[src/rtl/msg_link_arbiter.sv]
// Round-robin arbiter for one shared message channel between machines A and B.
// A granted message is latched, offered to the opposite side with valid/ack, and the outcome is reported back.
module msg_link_arbiter #(
    parameter int MSG_W   = 32,
    parameter int TIMEOUT = 16,
    parameter int CNT_W   = 16
) (
    input  logic             clk,
    input  logic             rst_n,
    input  logic             a_req,
    input  logic [MSG_W-1:0] a_msg,
    output logic             a_gnt,
    output logic             a_done,
    output logic             a_err,
    input  logic             b_req,
    input  logic [MSG_W-1:0] b_msg,
    output logic             b_gnt,
    output logic             b_done,
    output logic             b_err,
    output logic             to_b_valid,
    output logic [MSG_W-1:0] to_b_msg,
    input  logic             to_b_ack,
    output logic             to_a_valid,
    output logic [MSG_W-1:0] to_a_msg,
    input  logic             to_a_ack,
    output logic             busy,
    output logic [CNT_W-1:0] a2b_count,
    output logic [CNT_W-1:0] b2a_count
);

    localparam int WCW = (TIMEOUT > 1) ? $clog2(TIMEOUT) : 1;
    localparam logic [WCW-1:0] WLAST = WCW'(TIMEOUT - 1);

    typedef enum logic [1:0] {IDLE, SEND, FIN} state_t;

    state_t           state, state_nx;
    logic             src, src_nx;   // 0 = A sending, 1 = B sending
    logic             ptr, ptr_nx;   // side preferred on contention
    logic [MSG_W-1:0] hold, hold_nx;
    logic [WCW-1:0]   wcnt, wcnt_nx;
    logic [CNT_W-1:0] a2b_nx, b2a_nx;
    logic             a_gnt_nx, a_done_nx, a_err_nx;
    logic             b_gnt_nx, b_done_nx, b_err_nx;
    logic             to_a_valid_nx, to_b_valid_nx, busy_nx;
    logic [MSG_W-1:0] to_a_msg_nx, to_b_msg_nx;
    logic             win_b, ack;

    assign win_b = b_req && (!a_req || ptr);
    assign ack   = src ? to_a_ack : to_b_ack;

    always_comb begin
        state_nx      = state;
        src_nx        = src;
        ptr_nx        = ptr;
        hold_nx       = hold;
        wcnt_nx       = wcnt;
        a2b_nx        = a2b_count;
        b2a_nx        = b2a_count;
        a_gnt_nx      = 1'b0;
        a_done_nx     = 1'b0;
        a_err_nx      = 1'b0;
        b_gnt_nx      = 1'b0;
        b_done_nx     = 1'b0;
        b_err_nx      = 1'b0;
        to_a_valid_nx = 1'b0;
        to_b_valid_nx = 1'b0;
        to_a_msg_nx   = '0;
        to_b_msg_nx   = '0;
        case (state)
            IDLE: begin
                if (a_req || b_req) begin
                    state_nx      = SEND;
                    src_nx        = win_b;
                    hold_nx       = win_b ? b_msg : a_msg;
                    wcnt_nx       = '0;
                    a_gnt_nx      = !win_b;
                    b_gnt_nx      = win_b;
                    to_a_valid_nx = win_b;
                    to_b_valid_nx = !win_b;
                    to_a_msg_nx   = win_b ? b_msg : '0;
                    to_b_msg_nx   = win_b ? '0 : a_msg;
                end
            end
            SEND: begin
                if (ack) begin
                    // ack beats a timeout landing on the same cycle
                    state_nx  = FIN;
                    ptr_nx    = !src;
                    a_done_nx = !src;
                    b_done_nx = src;
                    if (src) b2a_nx = b2a_count + 1'b1;
                    else     a2b_nx = a2b_count + 1'b1;
                end else if (wcnt == WLAST) begin
                    state_nx = FIN;
                    ptr_nx   = !src;
                    a_err_nx = !src;
                    b_err_nx = src;
                end else begin
                    wcnt_nx       = wcnt + 1'b1;
                    to_a_valid_nx = src;
                    to_b_valid_nx = !src;
                    to_a_msg_nx   = src ? hold : '0;
                    to_b_msg_nx   = src ? '0 : hold;
                end
            end
            FIN:     state_nx = IDLE;
            default: state_nx = IDLE;
        endcase
        busy_nx = (state_nx != IDLE);
    end

    always_ff @(posedge clk or negedge rst_n) begin
        if (!rst_n) begin
            state      <= IDLE;
            src        <= 1'b0;
            ptr        <= 1'b0;
            hold       <= '0;
            wcnt       <= '0;
            a2b_count  <= '0;
            b2a_count  <= '0;
            a_gnt      <= 1'b0;
            a_done     <= 1'b0;
            a_err      <= 1'b0;
            b_gnt      <= 1'b0;
            b_done     <= 1'b0;
            b_err      <= 1'b0;
            to_a_valid <= 1'b0;
            to_b_valid <= 1'b0;
            to_a_msg   <= '0;
            to_b_msg   <= '0;
            busy       <= 1'b0;
        end else begin
            state      <= state_nx;
            src        <= src_nx;
            ptr        <= ptr_nx;
            hold       <= hold_nx;
            wcnt       <= wcnt_nx;
            a2b_count  <= a2b_nx;
            b2a_count  <= b2a_nx;
            a_gnt      <= a_gnt_nx;
            a_done     <= a_done_nx;
            a_err      <= a_err_nx;
            b_gnt      <= b_gnt_nx;
            b_done     <= b_done_nx;
            b_err      <= b_err_nx;
            to_a_valid <= to_a_valid_nx;
            to_b_valid <= to_b_valid_nx;
            to_a_msg   <= to_a_msg_nx;
            to_b_msg   <= to_b_msg_nx;
            busy       <= busy_nx;
        end
    end

endmodule

[config.mk]
export PLATFORM = asap7
export DESIGN_NAME = msg_link_arbiter
export DESIGN_NICKNAME = d
export VERILOG_FILES = /design/src/rtl/msg_link_arbiter.sv
export SDC_FILE = /design/constraint.sdc
export NUM_CORES = 1
export LEC_CHECK = 0
export ABC_AREA = 1
export BUFFER_PORTS_ARGS = -buffer_cell BUFx4_ASAP7_75t_R
export CAP_MARGIN = 20
export CORE_AREA = 1 1 14.7 14.9
export CORNER = WC
export DETAILED_ROUTE_END_ITERATION = 16
export DIE_AREA = 0 0 15.7 15.9
export PLACE_DENSITY = 0.87
export SLEW_MARGIN = 10
export SYNTH_ARGS = -nofsm -noshare
export SYNTH_HDL_FRONTEND = slang
export SYNTH_SLANG_ARGS = --single-unit
[constraint.sdc]
# times in ps, capacitances in fF
create_clock -name clk -period 440 [get_ports clk]
set_input_delay 66 -clock clk [delete_from_list [all_inputs] [get_ports clk]]
set_output_delay 66 -clock clk [all_outputs]
set_load 5 [all_outputs]
Yosys cells after proc, flatten, opt, wreduce, memory -nomap -nowiden
Cells that the tools add are included.
Word-level totals
  output and inout port bits: 105
  bits of input ports: 70
  logic and storage cells: 86
  flip-flop bits (word level): 145
Operators by class
  reduce and logical (&&, ||, !) cells: 15
  bitwise gates (word level): 1
  equal/unequal tests: 5
  $add $sub $neg: 3
  muxes and demuxes: 44
Operator list (count)
  32-bit 2-to-1 mux: 11
  32-bit one-hot mux with 2 select lines: 2
  16-bit by 1-bit adder with 16-bit output, second input constant: 2
  1-bit 2-to-1 mux: 21
  4-bit 2-to-1 mux: 3
  4-bit one-hot mux with 2 select lines: 1
  2-bit 2-to-1 mux: 3
  2-bit != test, second input constant: 3
  3-bit AND reduction: 2
  2-bit nonzero test: 3
  4-bit by 1-bit adder with 4-bit output, second input constant: 1
  4-bit equality test, second input constant: 1
  1-bit one-hot mux with 2 select lines: 2
  2-bit one-hot mux with 2 select lines: 1
  2-bit AND reduction: 2
  4-bit AND reduction: 1
  1-bit logical NOT: 3
  2-bit by 1-bit equality test with 1-bit output, second input constant: 1
  2-bit logical NOT: 1
  1-bit logical OR: 2
  1-bit logical AND: 1
  1-bit inverter: 1

Longest topological paths before layout
Gate-level depths: netlist of run 1.
  depth in word-level cells: 6
  mapped depth: 8
  depth with buffers taken out: 7

Worst setup path before layout of run 1
OpenSTA, ideal clock, no wires.
  kind: reg2reg
  start: reg src
  end: reg to_a_msg[22]
  setup slack: 40.4 ps
  arrival time: 360.2 ps
  cell stages (with the launch flop): 9
  buffers on the path: 2
  period minus slack after synthesis: 399.6 ps
  library setup time: 39.4 ps
  data required time: 400.6 ps
  path through: DFFASRHQNx1 NAND2x2 INVx2 NOR2x2 NAND2x1 OR3x1 BUFx6f BUFx12f OAI21x1
Between the ends
  cells in the longest elaborated chain, start to end: 4
  elaborated cells between the ends (all ways): 5
  those cells by class: mux (5)
RTL lines
  start: declaration: line 37  | logic src, src_nx;
  start signal: assignment: line 134  | src <= src_nx;
  32-bit 2-to-1 mux: line 102  | to_a_msg_nx = src ? hold : '0;
  32-bit 2-to-1 mux: line 93  | end else if (wcnt == WLAST) begin
  32-bit 2-to-1 mux (*): line 85  | if (ack) begin
  32-bit one-hot mux with 2 select lines (*): line 69  | case (state)
  named net to_a_msg_nx[22]: line 45  | logic [MSG_W-1:0] to_a_msg_nx, to_b_msg_nx;
  end signal: assignment: line 148  | to_a_msg <= to_a_msg_nx;
  end: declaration: line 24  | output logic [MSG_W-1:0] to_a_msg,
Mark *: on every way through the listed nets, which the timed path passes. The rest lies on a longest branch.
A chain may end at the register's enable or synchronous reset.

Final worst setup path of run 1
  start: reg src
  end: reg to_b_msg[8]
Between the ends
  cells in the longest elaborated chain, start to end: 4
  elaborated cells between the ends (all ways): 5
  those cells by class: mux (5)
RTL lines
  32-bit 2-to-1 mux: line 103  | to_b_msg_nx = src ? '0 : hold;
  32-bit 2-to-1 mux: line 93
  32-bit 2-to-1 mux (*): line 85
  32-bit one-hot mux with 2 select lines (*): line 69
  named net to_b_msg_nx[8]: line 45
  end signal: assignment: line 149  | to_b_msg <= to_b_msg_nx;
  end: declaration: line 21  | output logic [MSG_W-1:0] to_b_msg,
Marked as above.

==> results of run 1 <==
## report_power, final
group          internal [mW]  switching [mW]
clock                  0.163           0.116
combinational          0.244           0.372
sequential             0.407          0.0822
## repair_timing
action	in CTS	in global routing
endpoints found under the setup margin	0	1
endpoints found under the hold margin	131	0
setup buffers	0	2
hold buffers	37	0
## worst max-delay path, cell delays in order (launching register included)
cell,delay (ps)
DFFASRHQNx1,131
NAND2x2,47
INVx2,21
NOR2x2,20
NAND2x1,25
OR3x1,57
BUFx3,56
OAI21x1,26
## per-layer routing
metal	vias to the layer above	share of wire
M1	2657	-
M2	3671	0.34
M3	469	0.49
M4	102	0.11
M5	0	0.051
M6	0	0
M7	-	0
## sequential cells by signal (all words and copies together) (netlist names)
| name | count |
|---|---|
| b_err | 1 |
| to_a_valid | 1 |
| state | 2 |
| a_err | 1 |
| a_done | 1 |
| busy | 1 |
| to_b_valid | 1 |
| b_gnt | 1 |
| b2a_count | 16 |
| src | 1 |
| a2b_count | 16 |
| hold | 32 |
| to_a_msg | 32 |
| ptr | 1 |
| b_done | 1 |
| a_gnt | 1 |
| to_b_msg | 32 |
| wcnt | 4 |
## final cells by class
cell class / instances / area, um2
fillers: 930 / 51.39
tie cells: 145 / 6.342
clock buffers: 24 / 4.345
inverters: 154 / 6.838
multi-input cells: 376 / 38.53
well taps: 102 / 2.974
repair buffers: 227 / 22.13
clock inverters: 7 / 0.5978
flip-flops and latches: 145 / 54.97
## how the worst min path moves through the flow
stage | start | end | slack (ps) | cells past startpoint
finish | b_msg[28] | to_a_msg[28]$_DFF_PN0_ | 6 | 4
global route | b_msg[17] | to_a_msg[17]$_DFF_PN0_ | 1 | 4
CTS | b_msg[28] | to_a_msg[28]$_DFF_PN0_ | 2 | 4
detailed placement | wcnt[2]$_DFFE_PN0P_ | wcnt[2]$_DFFE_PN0P_ | 84 | 1
global placement | wcnt[2]$_DFFE_PN0P_ | wcnt[2]$_DFFE_PN0P_ | 82 | 1
floorplan | rst_n | a2b_count[0]$_DFFE_PN0P_ | 38 | 0
## placed cells by master (no fill, tap or decap), types with 23 or more instances in the layout
cell type / n
AND3x1: 43
BUFx2: 44
BUFx4: 174
DFFASRHQNx1: 145
INVx1: 148
NAND2x1: 89
NOR2x1: 97
OAI21x1: 70
TIEHIx1: 145
XOR2x2: 23
## cell families after synthesis
family                 synth area share
XOR/XNOR                        0.04075
AO/OA/AOI/OAI                   0.09292
AND/OR/NAND/NOR                  0.2390
other                         0.0004230
flip-flops                       0.5316
buffers and inverters           0.09532
==> impl_metrics.env, run 1 <==
export IMPL_synthArstFlopShare=1.000
export IMPL_path_clk_slew_ps=23
export IMPL_status="completed"
export IMPL_whs_ps=5.709
export IMPL_crit_required_ps=524
export IMPL_grt_max_degree=66
export IMPL_ios=175
export IMPL_clock_path_buffers=2
export IMPL_area_growth_pct=32.23
export IMPL_ir_drop_mv=4.053
export IMPL_synth_area_top_cells="DFFASRHQNx1 (53%), NOR2x1 (8.2%), OAI21x1 (7.9%)"
export IMPL_num_rows=51
export IMPL_detail_route_antenna_nets=0
export IMPL_routed_wl_um=1996
export IMPL_wl_m3_um=986
export IMPL_powerDensity_nw_per_um2=10140
export IMPL_via_count=6899
export IMPL_initial_utilization=0.5496
export IMPL_rr_worst_depth=7
export IMPL_cts_tree="done"
export IMPL_cts_max_level=4
export IMPL_place_congestion=0.5659
export IMPL_yosysTopAreaCellShare=0.5316
export IMPL_finalHoldViolCount=0
export IMPL_m3_usage=0.2017
export IMPL_synth_warnings=1
export IMPL_place_ws_ps=23.15
export IMPL_crit_arrival_ps=507
export IMPL_setup_viol=0
export IMPL_post_route_period_util=0.9616
export IMPL_place_inst=1110
export IMPL_cp_max_fo=12
export IMPL_final_nets=1136
export IMPL_crit_path_end_kind="flop"
export IMPL_wl_m4_um=226
export IMPL_start_kind="flop"
export IMPL_utilization=0.7268
export IMPL_worst_slew_pin_slew_ps=161.9
export IMPL_total_power_mw=1.386
export IMPL_grt_setup_unrepaired="false"
export IMPL_holdCritPathClass="in -> reg"
export IMPL_synth_cell_types=28
export IMPL_stdcell_area_um2=136.7
export IMPL_max_freq_ghz=2.364
export IMPL_reg2reg_slack_ps=17
export IMPL_via_per_inst=5.847
export IMPL_p_leak_nw=1525
export IMPL_r2r_start="src$_DFFE_PN0P_"
export IMPL_grt_ovfl_total=0
export IMPL_layoutNonFillerInstCount=1180
export IMPL_clock_latency_ps=123
export IMPL_grt_use_total=0.1009
export IMPL_cts_root_buf="BUFx4"
export IMPL_finClkSkew_ps=9.459
export IMPL_use_m4=0.03834
export IMPL_tns_ps=0
export IMPL_die_w_um=15.70
export IMPL_wl_per_cell_um=1.692
export IMPL_fin_crit_ps=423.1
export IMPL_slew_headroom=0.4941
export IMPL_postSynthCellCount=698
export IMPL_drc=0
export IMPL_drive_above_1_share=0.2894
export IMPL_cts_sinks=145
export IMPL_synthFlopType="DFFASRHQNx1"
export IMPL_dpl_hpwl_um=1473
export IMPL_drtIter0Drc=164
export IMPL_grt_pass1_vias=6833
export IMPL_yosys_top_cells_count="INVx1 (148), DFFASRHQNx1 (145), NOR2x1 (97)"
export IMPL_crit_start="src$_DFFE_PN0P_"
export IMPL_port_buffers=174
export IMPL_maxCapViolCount=0
export IMPL_n_antenna_cell=0
export IMPL_grt_util_m2=0.2215
export IMPL_die_y_um=15.90
export IMPL_numCtsBuffers=17
export IMPL_yosys_area_top_type="DFFASRHQNx1"
export IMPL_busiest_layer="M2"
export IMPL_m2Wirelength_um=681
export IMPL_finalWorstSetupSlack_ps=16.91
export IMPL_die_area_um2=249.6
export IMPL_synth_seq_cells=145
export IMPL_drt_pass1_iterations=3
export IMPL_core_area_um2=188.1
export IMPL_place_area_um2=128.8
export IMPL_grt_pass1_wl_um=3215
export IMPL_syn_area_per_cell_um2=0.1481
export IMPL_path_class="reg -> reg"
export IMPL_yosys_cell_count_top_type="INVx1"
export IMPL_mappedNetlistArea_um2=103.4
export IMPL_crit_path_end="to_b_msg[8]$_DFF_PN0_"
export IMPL_ys_seq_area_frac=0.5316
export IMPL_final_max_slew_viol_count=0
export IMPL_rr_endpoint="to_b_msg[8]$_DFF_PN0_"
Note: power is estimated with default switching activity, not from simulation.
==> inputs of run 2 (changes only) <==
--- a/config.mk
+++ b/config.mk
@@ -5,14 +5,13 @@
 export SDC_FILE = /design/constraint.sdc
 export NUM_CORES = 1
 export LEC_CHECK = 0
-export ABC_AREA = 1
 export BUFFER_PORTS_ARGS = -buffer_cell BUFx4_ASAP7_75t_R
 export CAP_MARGIN = 20
-export CORE_AREA = 1 1 14.7 14.9
+export CORE_AREA = 1 1 14.3 14.5
 export CORNER = WC
 export DETAILED_ROUTE_END_ITERATION = 16
-export DIE_AREA = 0 0 15.7 15.9
-export PLACE_DENSITY = 0.87
+export DIE_AREA = 0 0 15.3 15.5
+export PLACE_DENSITY = 0.86
 export SLEW_MARGIN = 10
 export SYNTH_ARGS = -nofsm -noshare
 export SYNTH_HDL_FRONTEND = slang
==> impl_metrics.env, run 2 <==
export IMPL_drt_pass1_iterations=5
export IMPL_rr_worst_depth=4
export IMPL_holdCritPathClass="in -> reg"
export IMPL_final_common_cell="INVx1"
export IMPL_utilization=0.7385
export IMPL_grt_pass1_wl_um=3321
export IMPL_cp_max_fo=12
export IMPL_numCtsBuffers=17
export IMPL_total_power_mw=1.378
export IMPL_synth_area_top_cells="DFFASRHQNx1 (58%), INVx1 (8.2%), AO222x2 (5.9%)"
export IMPL_place_inst=975
export IMPL_final_max_slew_viol_count=0
export IMPL_ios=175
export IMPL_place_ws_ps=26.41
export IMPL_grt_pass1_vias=6605
export IMPL_ff_latch_area_um2=54.97
export IMPL_grt_use_total=0.1102
export IMPL_cts_root_buf="BUFx4"
export IMPL_yosys_cell_count_top_type="INVx1"
export IMPL_wl_per_cell_um=1.957
export IMPL_clock_path_buffers=2
export IMPL_clock_latency_ps=122
export IMPL_n_antenna_cell=0
export IMPL_setup_viol=0
export IMPL_synth_cell_types=28
export IMPL_maxCapViolCount=0
export IMPL_stdcell_area_um2=129.3
export IMPL_path_class="reg -> reg"
export IMPL_core_area_um2=175.0
export IMPL_synth_seq_cells=145
export IMPL_synthArstFlopShare=1.000
export IMPL_multiInputGateArea_um2=27.19
export IMPL_syn_area_per_cell_um2=0.1580
export IMPL_cts_hold_buf=69
export IMPL_grt_ovfl_total=0
export IMPL_routed_wl_um=2104
export IMPL_finalHoldViolCount=0
export IMPL_grt_setup_unrepaired="false"
export IMPL_powerDensity_nw_per_um2=10660
export IMPL_synthFlopType="DFFASRHQNx1"
export IMPL_place_congestion=0.5814
export IMPL_cts_setup_buffers=0
export IMPL_dpl_hpwl_um=1432
export IMPL_final_cell_mix="INVx1 (178), BUFx4 (174), DFFASRHQNx1 (145), TIEHIx1 (145), BUFx2 (82)"
export IMPL_yosys_top_cells_count="INVx1 (179), DFFASRHQNx1 (145), BUFx2 (58)"
export IMPL_p_leak_nw=1354
export IMPL_crit_path_end_kind="flop"
export IMPL_crit_start="a2b_count[1]$_DFFE_PN0P_"
export IMPL_worstHoldPathCells=4
export IMPL_port_buffers=174
export IMPL_r2r_start="a2b_count[1]$_DFFE_PN0P_"
export IMPL_path_clk_slew_ps=24
export IMPL_mappedNetlistArea_um2=94.95
export IMPL_via_per_inst=6.612
export IMPL_via_count=7108
export IMPL_yosys_area_top_type="DFFASRHQNx1"
export IMPL_cts_max_level=4
export IMPL_die_w_um=15.30
export IMPL_status="completed"
export IMPL_detail_route_antenna_nets=0
export IMPL_finalWorstSetupSlack_ps=24.42
export IMPL_crit_required_ps=535
export IMPL_slew_headroom=0.4780
export IMPL_place_area_um2=119.2
export IMPL_initial_utilization=0.5424
export IMPL_cts_sinks=145
export IMPL_drc=0
export IMPL_area_growth_pct=36.15
export IMPL_largestRegisters="hold (32), to_a_msg (32), to_b_msg (32)"
export IMPL_tns_ps=0
export IMPL_yosysTopAreaCellShare=0.5789
export IMPL_num_rows=49
export IMPL_post_route_period_util=0.9445
export IMPL_drive_above_1_share=0.3736
export IMPL_final_nets=1035
export IMPL_max_freq_ghz=2.406
export IMPL_layoutNonFillerInstCount=1075
export IMPL_ys_seq_area_frac=0.5789
export IMPL_min_from="a_msg[18]"
export IMPL_die_y_um=15.50
export IMPL_postSynthCellCount=601
export IMPL_whs_ps=8.723
export IMPL_worst_slew_pin_slew_ps=167.0
export IMPL_ir_drop_mv=3.576
export IMPL_grt_max_degree=67
export IMPL_start_kind="flop"
export IMPL_finClkSkew_ps=8.233
export IMPL_drtIter0Drc=268
export IMPL_die_area_um2=237.2
export IMPL_fill_cells=765
export IMPL_synth_warnings=1
export IMPL_fin_crit_ps=415.6
export IMPL_crit_arrival_ps=511
export IMPL_cts_tree="done"
[run 2: changes by cell type after synthesis, moves of 15 or more]
| cell | change |
|---|---|
| OR4x1 | +16 |
| OAI21x1 | -64 |
| AO32x1 | +32 |
| AO222x2 | +32 |
| OAI22x1 | +32 |
| OR3x1 | +15 |
| XOR2x2 | -23 |
| NAND2x1 | -87 |
| BUFx2 | +51 |
| NOR2x1 | -92 |
| XNOR2x2 | +19 |
| AND3x1 | -40 |
| INVx1 | +31 |
[run 2: final timing paths]
path | to | slack [ps]
min in group asynchronous | hold[21]$_DFFE_PN0P_ | 18
hold / removal | to_b_msg[18]$_DFF_PN0_ | 9
max in group asynchronous | to_b_msg[28]$_DFF_PN0_ | 348
setup / recovery | a2b_count[9]$_DFFE_PN0P_ | 24
setup reg to reg | a2b_count[9]$_DFFE_PN0P_ | 24
hold reg to reg | to_b_msg[11]$_DFF_PN0_ | 76
[run 2: metal layers]
layer | track usage | wire (um)
M2 | 0.2407 | 631
M3 | 0.2278 | 1070
M4 | 0.03294 | 287
M5 | 0.04068 | 114
M6 | 0 | 0
M7 | 0 | 0
[run 2: final cells by class]
cell class / instances / share of cell area
Clock buffer: 20 / 0.03079
Clock inverter: 11 / 0.007331
Inverter: 180 / 0.06125
Multi-Input combinational cell: 210 / 0.2104
Sequential cell: 145 / 0.4252
Tap cell: 98 / 0.02211
Tie cell: 145 / 0.04906
Timing Repair Buffer: 266 / 0.1939
[run 2: cells by family (layout without fill, tap and decap cells)]
group           count (synthesis)  after routing  synth area share
compound gates                115            115            0.1683
other cells                     1            145         0.0004607
xor+xnor                       28             28           0.04868
buf+inv                       245            477            0.1342
flops                         145            145            0.5789
simple gates                   67             67           0.06941
[run 2: power breakdown]
group	switching, mW	internal (mW)	leakage (nW)
clock	0.121	0.157	97.5
sequential	0.0599	0.414	312
combinational	0.354	0.270	944
total	0.535	0.841	1350
[run 2: worst max-delay path: stages (launching register included)]
cell,delay [ps]
DFFASRHQNx1,101
OR3x1,51
OR4x1,103
OR5x1,86
XNOR2x2,47
==> inputs of run 3 (changes only) <==
--- a/config.mk
+++ b/config.mk
@@ -7,12 +7,13 @@
 export LEC_CHECK = 0
 export BUFFER_PORTS_ARGS = -buffer_cell BUFx4_ASAP7_75t_R
 export CAP_MARGIN = 20
-export CORE_AREA = 1 1 14.3 14.5
+export CORE_AREA = 1 1 16.6 16.8
 export CORNER = WC
 export DETAILED_ROUTE_END_ITERATION = 16
-export DIE_AREA = 0 0 15.3 15.5
-export PLACE_DENSITY = 0.86
-export SLEW_MARGIN = 10
+export DIE_AREA = 0 0 17.6 17.8
+export PLACE_DENSITY = 0.68
+export RECOVER_POWER = 100
+export SLEW_MARGIN = 20
 export SYNTH_ARGS = -nofsm -noshare
 export SYNTH_HDL_FRONTEND = slang
 export SYNTH_SLANG_ARGS = --single-unit
==> impl_metrics.env, run 3 (synthesized netlist as in run 2, its figures left out) <==
export IMPL_area_growth_pct=36.53
export IMPL_port_buffers=174
export IMPL_via_per_inst=6.474
export IMPL_rr_endpoint="b2a_count[3]$_DFFE_PN0P_"
export IMPL_cp_max_fo=12
export IMPL_maxCapViolCount=0
export IMPL_cts_sinks=145
export IMPL_path_clk_slew_ps=24
export IMPL_routed_wl_um=2182
export IMPL_clock_path_buffers=2
export IMPL_core_area_um2=243.5
export IMPL_holdCritPathClass="in -> reg"
export IMPL_dpl_hpwl_um=1480
export IMPL_fin_crit_ps=415.9
export IMPL_final_nets=1041
export IMPL_grt_setup_unrepaired="false"
export IMPL_crit_arrival_ps=503
export IMPL_cts_max_level=4
export IMPL_layoutNonFillerInstCount=1098
export IMPL_drc=0
export IMPL_p_leak_nw=1348
export IMPL_largestRegisters="hold (32), to_a_msg (32), to_b_msg (32)"
export IMPL_whs_ps=8.120
export IMPL_final_cell_mix="INVx1 (178), BUFx4 (174), DFFASRHQNx1 (145), TIEHIx1 (145), BUFx2 (94)"
export IMPL_cts_root_buf="BUFx4"
export IMPL_status="finished with violations"
export IMPL_place_congestion=0.5396
export IMPL_die_area_um2=313.3
export IMPL_wl_m4_um=202
export IMPL_worstHoldPathCells=4
export IMPL_grt_pass1_wl_um=3386
export IMPL_die_w_um=17.60
export IMPL_cts_hold_buf=69
export IMPL_post_route_period_util=0.9452
export IMPL_grt_ovfl_total=0
export IMPL_setup_viol=0
export IMPL_finClkSkew_ps=8.265
export IMPL_drtIter0Drc=150
export IMPL_min_from="a_msg[20]"
export IMPL_wl_m3_um=1119
export IMPL_n_antenna_cell=0
export IMPL_place_ws_ps=27.32
export IMPL_use_m4=0.02188
export IMPL_start_kind="flop"
export IMPL_max_freq_ghz=2.404
export IMPL_ios=175
export IMPL_worst_slew_pin_slew_ps=444.8
export IMPL_numCtsBuffers=17
export IMPL_grt_util_m2=0.1895
export IMPL_ir_drop_mv=3.429
export IMPL_crit_required_ps=527
export IMPL_m2Wirelength_um=765
export IMPL_final_common_cell="INVx1"
export IMPL_finalWorstSetupSlack_ps=24.11
export IMPL_total_power_mw=1.371
export IMPL_crit_path_end_kind="flop"
export IMPL_grt_pass1_vias=6754
export IMPL_detail_route_antenna_nets=0
export IMPL_cts_tree="done"
export IMPL_violations="slew limit"
export IMPL_wl_per_cell_um=1.987
export IMPL_final_max_slew_viol_count=62
export IMPL_clock_latency_ps=123
export IMPL_reg2reg_slack_ps=24
export IMPL_stdcell_area_um2=129.6
export IMPL_drive_above_1_share=0.3758
export IMPL_cts_resized=0
export IMPL_rr_worst_depth=5
export IMPL_busiest_layer="M2"
export IMPL_initial_utilization=0.3898
export IMPL_grt_max_degree=62
export IMPL_path_class="reg -> reg"
export IMPL_num_rows=58
export IMPL_place_inst=999
export IMPL_via_count=7109
export IMPL_r2r_start="state[1]$_DFF_PN0_"
export IMPL_cts_setup_buffers=0
export IMPL_grt_use_total=0.08438
export IMPL_fill_cells=1250
export IMPL_place_area_um2=120.3
export IMPL_die_y_um=17.80
export IMPL_drt_pass1_iterations=4
export IMPL_hold_path_endpoint="to_b_msg[20]$_DFF_PN0_"
export IMPL_slew_headroom=-0.3901
export IMPL_powerDensity_nw_per_um2=10570
export IMPL_utilization=0.5323
export IMPL_m3_usage=0.1738
export IMPL_tns_ps=0
export IMPL_finalHoldViolCount=0
-- run 3: cell count changes in the layout (fill, tap and decap cells not counted), moves of 2 or more --
cell / change
BUFx2: +12
INVx3: -2
BUFx10: -2
BUFx3: -2
BUFx6f: -2
INVx6: +2
-- run 3: cell type report --
type | instances | area (um2) | share of cell area
clock buffers | 19 | 3.645 | 0.02812
clock inverters | 11 | 1.021 | 0.007873
inverters | 180 | 7.917 | 0.06107
multi-input cells | 210 | 27.13 | 0.2093
flip-flops and latches | 145 | 54.97 | 0.4240
well taps | 116 | 3.383 | 0.02609
tie cells | 145 | 6.342 | 0.04893
repair buffers | 272 | 25.22 | 0.1946
-- run 3: worst max-delay path by stage --
stage | slack [ps] | from | cells past startpoint | to
finish | 24 | state[1]$_DFF_PN0_ | 5 | b2a_count[3]$_DFFE_PN0P_
global route | 15 | state[1]$_DFF_PN0_ | 5 | b2a_count[3]$_DFFE_PN0P_
CTS | 28 | a2b_count[3]$_DFFE_PN0P_ | 3 | a2b_count[3]
detailed placement | 27 | to_a_ack | 6 | b2a_count[3]$_DFFE_PN0P_
global placement | 30 | to_a_ack | 6 | b2a_count[3]$_DFFE_PN0P_
floorplan | 29 | state[0]$_DFF_PN0_ | 6 | to_b_msg[22]$_DFF_PN0_
-- run 3: report_power, final --
part           switching, mW  internal, mW  total (mW)
logic                  0.354         0.271       0.626
registers             0.0597         0.414       0.475
clock network          0.125         0.145       0.270
total                  0.539         0.831        1.37
-- run 3: layer usage --
metal	share of wire	vias to the layer above
M7	0	-
M6	0	0
M5	0.044	0
M4	0.093	116
M3	0.51	466
M2	0.35	3984
M1	-	2543
-- run 3: worst max-delay path, stage by stage, from the launching register on --
cell	delay, ps
DFFASRHQNx1	93
INVx1	22
OR5x1	126
BUFx2	61
OR3x1	56
XNOR2x1	22
